`src/rtl/mic4_readout.sv`:
```
// Readout controller for the MIC4 chip: parallel-loads the chip, clocks serial
// words out MSB first and hands each word downstream over a valid/ready pair.
module mic4_readout #(
  parameter int DIV_WIDTH    = 6,
  parameter int WORD_WIDTH   = 16,
  parameter int NWORDS_WIDTH = 10
) (
  input  logic                    clk_in,
  input  logic                    rst,
  input  logic [DIV_WIDTH-1:0]    div,
  input  logic [NWORDS_WIDTH-1:0] nwords,
  input  logic                    start,
  input  logic                    sdata_in,
  input  logic                    data_ready,
  output logic                    sclk_out,
  output logic                    load_out,
  output logic [WORD_WIDTH-1:0]   data_out,
  output logic                    data_valid,
  output logic                    busy,
  output logic                    done
);
  localparam int BIT_W = (WORD_WIDTH > 1) ? $clog2(WORD_WIDTH) : 1;
  localparam logic [BIT_W-1:0]        LAST_BIT = BIT_W'(WORD_WIDTH - 1);
  localparam logic [BIT_W-1:0]        BIT_ONE  = BIT_W'(1);
  localparam logic [DIV_WIDTH:0]      CNT_ONE  = (DIV_WIDTH+1)'(1);
  localparam logic [NWORDS_WIDTH-1:0] WORD_ONE = NWORDS_WIDTH'(1);

  typedef enum logic [2:0] {IDLE, LOAD, SHIFT, HOLD, DONE} state_t;

  state_t                  state;
  logic [DIV_WIDTH-1:0]    div_l;
  logic [NWORDS_WIDTH-1:0] nwords_l;
  logic [NWORDS_WIDTH-1:0] word_cnt;
  logic [DIV_WIDTH:0]      cnt;
  logic [BIT_W-1:0]        bit_cnt;
  logic [WORD_WIDTH-2:0]   shreg;
  logic                    sdata_p0;
  logic                    sdata_p1;
  logic [DIV_WIDTH:0]      rise_cnt;
  logic [DIV_WIDTH:0]      last_cnt;
  logic [WORD_WIDTH-1:0]   word_next;

  // Divisors below 2 would leave too little high time for the synchronizer.
  function automatic logic [DIV_WIDTH-1:0] eff_div(input logic [DIV_WIDTH-1:0] d);
    return (d < DIV_WIDTH'(2)) ? DIV_WIDTH'(2) : d;
  endfunction

  // With H = D+1, sclk rises after count D and the bit period ends at count 2D+1.
  assign rise_cnt  = {1'b0, div_l};
  assign last_cnt  = {div_l, 1'b1};
  assign word_next = {shreg, sdata_p1};

  // Stage p0/p1: two-flop synchronizer for the chip's asynchronous serial data
  always_ff @(posedge clk_in or posedge rst) begin
    if (rst) begin
      sdata_p0 <= 1'b0;
      sdata_p1 <= 1'b0;
    end else begin
      sdata_p0 <= sdata_in;
      sdata_p1 <= sdata_p0;
    end
  end

  always_ff @(posedge clk_in or posedge rst) begin
    if (rst) begin
      state      <= IDLE;
      div_l      <= '0;
      nwords_l   <= '0;
      word_cnt   <= '0;
      cnt        <= '0;
      bit_cnt    <= '0;
      shreg      <= '0;
      sclk_out   <= 1'b0;
      load_out   <= 1'b0;
      data_out   <= '0;
      data_valid <= 1'b0;
      busy       <= 1'b0;
      done       <= 1'b0;
    end else begin
      done <= 1'b0;
      case (state)
        IDLE: begin
          if (start) begin
            div_l    <= eff_div(div);
            nwords_l <= nwords;
            word_cnt <= '0;
            cnt      <= '0;
            bit_cnt  <= '0;
            busy     <= 1'b1;
            if (nwords != '0) begin
              state    <= LOAD;
              load_out <= 1'b1;
            end else begin
              state <= DONE;
              done  <= 1'b1;
            end
          end
        end
        LOAD: begin
          if (cnt == last_cnt) begin
            cnt      <= '0;
            load_out <= 1'b0;
            state    <= SHIFT;
          end else begin
            cnt <= cnt + CNT_ONE;
          end
        end
        SHIFT: begin
          if (cnt == rise_cnt) sclk_out <= 1'b1;
          // Last cycle of the high phase: take the bit and drop sclk.
          if (cnt == last_cnt) begin
            sclk_out <= 1'b0;
            cnt      <= '0;
            shreg    <= word_next[WORD_WIDTH-2:0];
            if (bit_cnt == LAST_BIT) begin
              bit_cnt    <= '0;
              data_out   <= word_next;
              data_valid <= 1'b1;
              state      <= HOLD;
            end else begin
              bit_cnt <= bit_cnt + BIT_ONE;
            end
          end else begin
            cnt <= cnt + CNT_ONE;
          end
        end
        HOLD: begin
          if (data_valid && data_ready) begin
            data_valid <= 1'b0;
            word_cnt   <= word_cnt + WORD_ONE;
            if (word_cnt == nwords_l - WORD_ONE) begin
              state <= DONE;
              done  <= 1'b1;
            end else begin
              state <= SHIFT;
              cnt   <= '0;
            end
          end
        end
        DONE: begin
          busy  <= 1'b0;
          state <= IDLE;
        end
        default: state <= IDLE;
      endcase
    end
  end

endmodule

```
`config.mk`:
```
export PLATFORM = ihp-sg13g2
export DESIGN_NAME = mic4_readout
export DESIGN_NICKNAME = d
export VERILOG_FILES = /design/src/rtl/mic4_readout.sv
export SDC_FILE = /design/constraint.sdc
export NUM_CORES = 1
export LEC_CHECK = 0
export BUFFER_PORTS_ARGS = -buffer_cell sg13g2_buf_4
export CAP_MARGIN = 20
export CORE_MARGIN = 20
export CORE_UTILIZATION = 64
export CTS_BUF_LIST = sg13g2_buf_2 sg13g2_buf_4 sg13g2_buf_8
export CTS_CLUSTER_DIAMETER = 30
export DETAILED_ROUTE_END_ITERATION = 10
export PLACE_DENSITY_LB_ADDON = 0.08
export SLEW_MARGIN = 0
export SYNTH_ARGS = -nofsm -noshare
export SYNTH_HDL_FRONTEND = slang
export SYNTH_SLANG_ARGS = --single-unit
export TNS_END_PERCENT = 10
```
`constraint.sdc`:
```
create_clock -name clk_in -period 5.1 [get_ports clk_in]
set_input_delay 1.02 -clock clk_in [delete_from_list [all_inputs] [get_ports clk_in]]
set_output_delay 1.02 -clock clk_in [all_outputs]
set_load 0.01 [all_outputs]
```
==> impl_metrics.env, run 1 <==
export IMPL_syn_num_nets=385
export IMPL_sw_frac_of_total=0.202
export IMPL_dr_pass1_iters=4
export IMPL_pin_count=42
export IMPL_first_global_vias=2928
export IMPL_status="finished with violations"
export IMPL_violations="max-fanout violations"
export IMPL_cts_hold_buf=0
export IMPL_relSlewSlack=0.864
export IMPL_yosys_area_top_type="dfrbpq_1"
export IMPL_fmax_ghz=0.487
export IMPL_power_density_nw_per_um2=198
export IMPL_antenna_found_initial=0
export IMPL_fin_nets=455
export IMPL_std_cell_rows=27
export IMPL_vdd_drop_max_mv=1.60
export IMPL_metal4_length_um=121
export IMPL_routedWlPerCell_um=26.0
export IMPL_drc=0
export IMPL_cts_buffer_depth=2
export IMPL_cts_post_setup_buffers_inserted=0
export IMPL_synthCells=364
export IMPL_die_y_um=145
export IMPL_areaGrowthSynthToFinish_pct=14.3
export IMPL_num_fill_cells=447
export IMPL_metal2_length_mm=6.39
export IMPL_clockRootBuffer="buf_4"
export IMPL_antennaDiodeCount=0
export IMPL_maxCapViolCount=0
export IMPL_yosysMostFrequentCell="dfrbpq_1"
export IMPL_antenna_left=0
export IMPL_core_area_sq_um=10700
export IMPL_wl_metal3_mm=4.75
export IMPL_synth_flop_cell="dfrbpq_1"
export IMPL_synth_top_cells_by_count="dfrbpq_1, mux2_1, nand2_1, nor2_1"
export IMPL_numCtsBuffers=17
export IMPL_p_int_w=0.00128
export IMPL_crit_arrival_ns=2.27
export IMPL_max_slew_worst_pin_slew_ns=0.342
export IMPL_cp_start_kind="input pin"
export IMPL_drive_gt1_frac=0.147
export IMPL_synthTopCellsByArea="dfrbpq_1, mux2_1, xor2_1, nand2_1, nor2_1"
export IMPL_final_setup_viol_count=0
export IMPL_worstPathRequired_ns=5.32
export IMPL_cts_reportedPaths_clkPinSlew_ns=0.03
export IMPL_hold_violations=0
export IMPL_setup_tns_ns=0
export IMPL_start_util=0.661
export IMPL_min_delay_path_class="register to register"
export IMPL_tapCellCount=0
export IMPL_seq_area_frac_synth=0.541
export IMPL_grt_max_degree=17
export IMPL_grt_use_total=0.0766
export IMPL_clock_latency_ns=0.34
export IMPL_rsz0062_at_grt="false"
export IMPL_drv_fanout=1
export IMPL_syn_area_sq_um=7060
export IMPL_cts_resized=0
export IMPL_die_area_sq_um=21000
export IMPL_yosysTopAreaCellShare=0.541
export IMPL_cts_sinks=78
export IMPL_hpwl_mm=8.77
export IMPL_path_class="input pin to register"
export IMPL_ys_warn_count=1
export IMPL_viasPerCell=6.43
export IMPL_synth_avg_cell_area_sq_um=19.4
export IMPL_overflow=0
export IMPL_clkPwrFrac=0.243
export IMPL_power_switching_w=0.000322
export IMPL_synth_seq_cells=78
export IMPL_crit_path_end_kind="register"
export IMPL_cts_tree="built"
export IMPL_wl_mm=11.3
export IMPL_grt_pass1_wl_mm=18.4
export IMPL_setup_slack_ns=3.05
export IMPL_num_vias=2789
export IMPL_die_w_um=145
export IMPL_finalCriticalPeriod_ns=2.05
export IMPL_portBuffers=41
export IMPL_skew_ns=0.00327
export IMPL_power_leakage_nw=216
export IMPL_seqPwrFrac=0.608
export IMPL_cp_max_fo=8
export IMPL_period_share=0.402
export IMPL_preCtsSetupSlack_ns=2.70
export IMPL_htree_levels=4
export IMPL_slew_viol_final=0
export IMPL_gp_congestion=0.510
export IMPL_p_comb_frac=0.149
export IMPL_drtIter0Drc=152
export IMPL_synthDistinctLibCells=33
==> logic make-up (layout without fill, tap and decap cells) <==
logic type | after synthesis | after routing | synth area share
flip-flops | 78 | 78 | 0.541
multiplexers | 47 | 47 | 0.121
XOR/XNOR | 29 | 29 | 0.0596
buffers and inverters | 28 | 98 | 0.0339
AO/OA/AOI/OAI | 49 | 49 | 0.0699
AND/OR/NAND/NOR | 133 | 133 | 0.175
==> worst max-delay path: stages <==
cell	delay [ns]
buf_4	0.07
nand2_1	0.07
nor2_1	0.22
buf_1	0.18
buf_1	0.15
buf_1	0.17
buf_1	0.20
mux2_1	0.19
==> metrics by stage <==
step	std cells	utilization	power (W)	area, sq um	hold WS (ns)
finish	434	0.756	0.00160	8070	0.199
global route	434	0.756	0.00166	8070	0.202
CTS	434	0.756	0.00160	8070	0.199
detailed placement	415	0.718	0.00121	7670	0.191
global placement	415	0.718	0.00120	7670	0.185
floorplan	364	-	0.00115	7060	0.184
==> state kept, by name, indices dropped and copies added, names as in the netlist <==
name        flops
bit_cnt         4
busy            1
cnt             7
data_out       16
data_valid      1
div_l           6
done            1
load_out        1
nwords_l       10
sclk_out        1
sdata_p0        1
sdata_p1        1
shreg          15
state           3
word_cnt       10
==> power by group through the flow <==
stage | logic [W] | registers, W | clock network, W
floorplan | 0.000194 | 0.000961 | 0
global placement | 0.000228 | 0.000976 | 0
detailed placement | 0.000236 | 0.000979 | 0
CTS | 0.000237 | 0.000971 | 0.000393
global route | 0.000262 | 0.000978 | 0.000417
finish | 0.000238 | 0.000971 | 0.000388
==> layout by cell type (no fill, tap or decap), types with 8 or more instances in the layout <==
| cell type | netlist | routed |
|---|---|---|
| nand3_1 | 15 | 15 |
| nor2_1 | 27 | 27 |
| mux2_1 | 47 | 47 |
| buf_1 | 5 | 24 |
| nor4_1 | 8 | 8 |
| xnor2_1 | 10 | 10 |
| a22oi_1 | 8 | 8 |
| nor3_1 | 10 | 10 |
| a21oi_1 | 15 | 15 |
| xor2_1 | 19 | 19 |
| o21ai_1 | 19 | 19 |
| inv_1 | 14 | 16 |
| buf_8 | 2 | 16 |
| nand2_1 | 27 | 27 |
| dfrbpq_1 | 78 | 78 |
| nand2b_1 | 9 | 9 |
| buf_4 | 3 | 42 |
==> metal layers <==
layer,vias up,track usage,share of wire
Metal1,1485,-,-
Metal4,0,0,0.011
Metal2,1271,0.202,0.57
Metal3,33,0.115,0.42
Metal5,-,0,0
==> final timing paths <==
check	start	end	slack, ns	cells after the start
max	start	nwords_l[7]	3.05	8
min	sdata_p0	sdata_p1	0.20	0
max reg2reg	cnt[1]	data_out[8]	3.27	7
min reg2reg	sdata_p0	sdata_p1	0.20	0
max in group asynchronous	rst	div_l[4]	3.48	5
min in group asynchronous	rst	word_cnt[3]	1.08	3
==> area by class of cell <==
| cell class | instances | area (sq um) | area share |
|---|---|---|---|
| sequential | 78 | 3820 | 0.474 |
| multi-input combinational | 258 | 3000 | 0.372 |
| timing repair buffer | 65 | 769 | 0.0953 |
| clock buffer | 17 | 392 | 0.0486 |
| inverter | 14 | 76.2 | 0.00944 |
| clock inverter | 2 | 10.9 | 0.00135 |
No activity file was read; power rests on OpenSTA's default activity.
==> run 2, diff against run 1 <==
CORE_UTILIZATION = 54   (was 64)
clock period = 1.68 ns   (was 5.1 ns; I/O delays follow)
==> run 2 against run 1 <==
The flow still finishes with violations (max-fanout violations). Non-clock buffer count rose by 13. Global-route usage decreased by 0.72 points. Wire length up 3.6%. Core utilization shrank 10 points. Critical path type is now register to register. Largest power group unchanged.
==> impl_metrics.env, run 2 (same netlist as run 1, synthesis figures left out) <==
export IMPL_max_slew_worst_pin_slew_ns=0.337
export IMPL_top_register="data_out"
export IMPL_cts_resized=0
export IMPL_crit_arrival_ns=1.67
export IMPL_clockRootBuffer="buf_4"
export IMPL_dr_pass1_iters=6
export IMPL_pin_count=42
export IMPL_seqPwrFrac=0.608
export IMPL_regArea_sq_um=3820
export IMPL_setup_tns_ns=0
export IMPL_metal2_length_mm=6.24
export IMPL_clock_latency_ns=0.33
export IMPL_drive_gt1_frac=0.152
export IMPL_multi_input_area_sq_um=3000
export IMPL_cp_start_kind="register"
export IMPL_cts_sinks=78
export IMPL_p_int_w=0.00388
export IMPL_overflow=0
export IMPL_htree_levels=4
export IMPL_fin_nets=468
export IMPL_cts_buffer_depth=2
export IMPL_p_comb_frac=0.149
export IMPL_tapCellCount=0
export IMPL_skew_ns=0.00323
export IMPL_die_area_sq_um=23800
export IMPL_cts_hold_buf=0
export IMPL_power_density_nw_per_um2=595
export IMPL_power_leakage_nw=321
export IMPL_hp_start="sdata_in"
export IMPL_antenna_left=0
export IMPL_core_area_sq_um=12500
export IMPL_final_cell_mix="dfrbpq_1, mux2_1, buf_4"
export IMPL_grt_pass1_wl_mm=18.6
export IMPL_min_path_cells=1
export IMPL_drc=0
export IMPL_grt_max_degree=17
export IMPL_areaGrowthSynthToFinish_pct=15.7
export IMPL_maxCapViolCount=0
export IMPL_drtIter0Drc=149
export IMPL_reg_top3="data_out: 16 flops, shreg: 15 flops"
export IMPL_use_metal4=0
export IMPL_period_share=0.869
export IMPL_grt_use_total=0.0694
export IMPL_r2r_cells=5
export IMPL_cts_reportedPaths_clkPinSlew_ns=0.03
export IMPL_worstPathRequired_ns=1.89
export IMPL_die_y_um=154
export IMPL_clkPwrFrac=0.244
export IMPL_min_delay_path_class="input pin to register"
export IMPL_grt_util_metal2=0.176
export IMPL_busiest_layer="Metal2"
export IMPL_wl_mm=11.7
export IMPL_portBuffers=41
export IMPL_hpwl_mm=9.09
export IMPL_slew_viol_final=0
export IMPL_timing_rr_end="shreg[12]"
export IMPL_cts_post_setup_buffers_inserted=0
export IMPL_fmax_ghz=0.685
export IMPL_start_util=0.566
export IMPL_r2r_start="cnt[1]"
export IMPL_viasPerCell=6.34
export IMPL_first_global_vias=2881
export IMPL_final_setup_viol_count=0
export IMPL_slowest_delay_ns=0.29
export IMPL_cp_max_fo=8
export IMPL_num_vias=2832
export IMPL_largest_reg_flops=16
export IMPL_holdPathEnd="sdata_p0"
export IMPL_antenna_found_initial=0
export IMPL_drv_fanout=1
export IMPL_rrSetupSlack_ns=0.22
export IMPL_numCtsBuffers=17
export IMPL_finalPower_w=0.00486
export IMPL_metal3_usage=0.109
export IMPL_violations="max-fanout violations"
export IMPL_metal4_length_um=221
export IMPL_vdd_drop_max_mv=5.77
export IMPL_gp_congestion=0.497
export IMPL_crit_path_end_kind="register"
export IMPL_sw_frac_of_total=0.202
export IMPL_relSlewSlack=0.865
export IMPL_path_class="register to register"
export IMPL_antennaDiodeCount=0
export IMPL_num_fill_cells=595
export IMPL_mostFrequentLayoutCell="dfrbpq_1"
export IMPL_cts_tree="built"
export IMPL_power_switching_w=0.000982
export IMPL_wl_metal3_mm=5.21
export IMPL_finalCriticalPeriod_ns=1.46
export IMPL_hold_violations=0
export IMPL_die_w_um=154
export IMPL_crit_chain="xnor2_1 > and4_2 > and4_1 > buf_1 > mux2_1"
export IMPL_slowest_stage="dfrbpq_1"
export IMPL_std_cell_rows=29
export IMPL_rsz0062_at_grt="false"
export IMPL_routedWlPerCell_um=26.1
export IMPL_status="finished with violations"
run 2: worst max path at each step:
| stage | slack [ns] | to | cells past startpoint | startpoint |
|---|---|---|---|---|
| CTS | 0.23 | shreg[12] | 5 | cnt[1] |
| finish | 0.22 | shreg[12] | 5 | cnt[1] |
| global route | 0.10 | cnt[6] | 8 | nwords_l[0] |
| detailed placement | 0.23 | shreg[12] | 5 | cnt[1] |
| global placement | 0.28 | shreg[0] | 5 | cnt[1] |
| floorplan | 0.33 | data_out[0] | 6 | cnt[3] |
run 2: routing by layer:
layer	share of wire	vias to the layer above
Metal5	0.00026	-
Metal4	0.019	2
Metal3	0.45	45
Metal2	0.53	1269
Metal1	-	1516
run 2: through the flow:
step / instance area (sq um) / worst slack (ns) / hold slack [ns] / utilization / instances
after floorplan: 7060 / 0.333 / 0.184 / - / 364
after global placement: 7770 / 0.275 / 0.187 / 0.623 / 428
after detailed placement: 7770 / 0.231 / 0.188 / 0.623 / 428
after CTS: 8170 / 0.225 / 0.0823 / 0.655 / 447
after global routing: 8170 / 0.103 / 0.0642 / 0.655 / 447
final: 8170 / 0.220 / 0.0927 / 0.655 / 447
run 2: power by group through the flow:
stage / combinational (W) / clock [W] / sequential (W)
4_1_cts: 0.000724 / 0.00121 / 0.00295
5_1_grt: 0.000803 / 0.00129 / 0.00298
6_report: 0.000724 / 0.00118 / 0.00296
3_5_place_dp: 0.000723 / 0 / 0.00298
3_3_place_gp: 0.000700 / 0 / 0.00297
2_1_floorplan: 0.000589 / 0 / 0.00291
run 2: cell type report:
type | count | area share
clock buffer | 17 | 0.0480
clock inverter | 2 | 0.00133
inverter | 14 | 0.00955
multi-input combinational | 258 | 0.367
sequential | 78 | 0.468
timing repair buffer | 78 | 0.106
run 2: critical path, delay by kind of cell (launching register included):
| family | cells | cell delay, ns |
|---|---|---|
| simple gates | 2 | 0.47 |
| buf+inv | 1 | 0.23 |
| xor+xnor | 1 | 0.14 |
| mux | 1 | 0.21 |
| flops | 1 | 0.29 |
==> run 3, diff against run 2 <==
PLACE_DENSITY = 0.84   (was unset)
PLACE_DENSITY_LB_ADDON = unset   (was 0.08)
==> run 3 against run 2 <==
The run still ends with max-fanout violations unresolved. Core utilization increased by 0.12 points. Flip-flop and latch count unchanged. Final area increased by 0.18%. Setup slack got worse by 0.10 ns. Largest cell class unchanged. Highest routed layer is now Metal4.
==> impl_metrics.env, run 3 (same netlist as run 1, synthesis figures left out) <==
export IMPL_cts_buffer_depth=2
export IMPL_clock_latency_ns=0.33
export IMPL_finalPower_w=0.00488
export IMPL_path_class="register to register"
export IMPL_antenna_found_initial=0
export IMPL_cts_hold_buf=0
export IMPL_worstPathRequired_ns=1.89
export IMPL_drv_fanout=1
export IMPL_areaGrowthSynthToFinish_pct=15.9
export IMPL_first_global_vias=2939
export IMPL_cts_reportedPaths_clkPinSlew_ns=0.03
export IMPL_cp_max_fo=8
export IMPL_grt_max_degree=17
export IMPL_finalNonFillerCells=446
export IMPL_die_w_um=154
export IMPL_hold_violations=0
export IMPL_cts_sinks=78
export IMPL_pin_count=42
export IMPL_num_vias=2890
export IMPL_num_fill_cells=559
export IMPL_crit_path_end_kind="register"
export IMPL_rsz0062_at_grt="false"
export IMPL_reg_top3="data_out: 16 flops, shreg: 15 flops"
export IMPL_rrSetupSlack_ns=0.12
export IMPL_cp_start_kind="register"
export IMPL_antennaDiodeCount=0
export IMPL_preCtsSetupSlack_ns=0.119
export IMPL_grt_use_total=0.0711
export IMPL_skew_ns=0.00529
export IMPL_hp_start="sdata_in"
export IMPL_drive_gt1_frac=0.161
export IMPL_clockRootBuffer="buf_4"
export IMPL_fin_hold_ws_ns=0.0931
export IMPL_portBuffers=41
export IMPL_crit_arrival_ns=1.77
export IMPL_overflow=0
export IMPL_start_util=0.566
export IMPL_viasPerCell=6.48
export IMPL_status="finished with violations"
export IMPL_slew_viol_final=0
export IMPL_fin_nets=467
export IMPL_fmax_ghz=0.641
export IMPL_power_leakage_nw=328
export IMPL_setup_tns_ns=0
export IMPL_place_inst=427
export IMPL_vdd_drop_max_mv=8.33
export IMPL_antenna_left=0
export IMPL_dr_pass1_iters=4
export IMPL_core_area_sq_um=12500
export IMPL_final_setup_viol_count=0
export IMPL_die_area_sq_um=23800
export IMPL_numCtsBuffers=17
export IMPL_use_metal4=0
export IMPL_grt_util_metal2=0.181
export IMPL_cts_post_setup_buffers_inserted=0
export IMPL_period_share=0.928
export IMPL_metal3_usage=0.112
export IMPL_drtIter0Drc=163
export IMPL_drc=0
export IMPL_holdPathEnd="sdata_p0"
export IMPL_max_slew_worst_pin_slew_ns=0.365
export IMPL_routedWlPerCell_um=26.7
export IMPL_largest_reg_flops=16
export IMPL_mostFrequentLayoutCell="dfrbpq_1"
export IMPL_std_cell_rows=29
export IMPL_r2r_start="cnt[1]"
export IMPL_busiest_layer="Metal2"
export IMPL_min_path_cells=1
export IMPL_gp_congestion=0.518
export IMPL_min_delay_path_class="input pin to register"
export IMPL_finalCriticalPeriod_ns=1.56
export IMPL_wl_mm=11.9
export IMPL_r2r_cells=6
export IMPL_violations="max-fanout violations"
export IMPL_hpwl_mm=9.14
export IMPL_crit_start="cnt[1]"
export IMPL_setup_slack_ns=0.120
export IMPL_cts_tree="built"
export IMPL_top_register="data_out"
export IMPL_maxCapViolCount=0
export IMPL_htree_levels=4
export IMPL_relSlewSlack=0.854
export IMPL_power_density_nw_per_um2=597
export IMPL_die_y_um=154
export IMPL_tapCellCount=0
export IMPL_timing_rr_end="data_out[13]"
export IMPL_final_cell_mix="dfrbpq_1, mux2_1, buf_4"
export IMPL_grt_pass1_wl_mm=19.1
export IMPL_cts_resized=0
-- run 3: cell count changes in the layout (fill, tap and decap cells not counted) --
cell	previous run	this run
buf_2	3	6
buf_1	34	29
buf_8	16	17
-- run 3: worst max-delay path by stage --
stage / depth (start not counted) / end
2_1_floorplan: 6 / data_out[0]
3_3_place_gp: 6 / data_out[3]
3_5_place_dp: 6 / data_out[13]
4_1_cts: 6 / data_out[13]
5_1_grt: 6 / data_out[13]
6_report: 6 / data_out[13]
-- run 3: power breakdown --
part / internal [W] / switching [W]
Combinational: 0.000370 / 0.000369
Sequential: 0.00279 / 0.000154
Clock: 0.000721 / 0.000477
Total: 0.00388 / 0.00100
-- run 3: worst max-delay path: stages (launching register included) --
cell and delay (ns):
dfrbpq_1 0.27, xnor2_1 0.13, and4_2 0.22, nand2_2 0.09, nor3_2 0.32, buf_1 0.20
mux2_1 0.19
-- run 3: final cells by class --
class                   count  area (sq um)  share of cell area
flip-flops and latches     78          3820               0.467
repair buffers             77           884               0.108
inverters                  14          78.0             0.00953
clock buffers              17           392              0.0479
multi-input cells         258          3000               0.366
clock inverters             2          10.9             0.00133
-- run 3: stage by stage --
stage               cell area [sq um]   util
global route                     8180  0.656
detailed placement               7780  0.624
finish                           8180  0.656
global placement                 7770  0.623
CTS                              8180  0.656
floorplan                        7060      -
-- run 3: layer usage --
layer   part of all wire  routed length, um
Metal2              0.52               6150
Metal3              0.44               5250
Metal4             0.041                493
Metal5                 0                  0
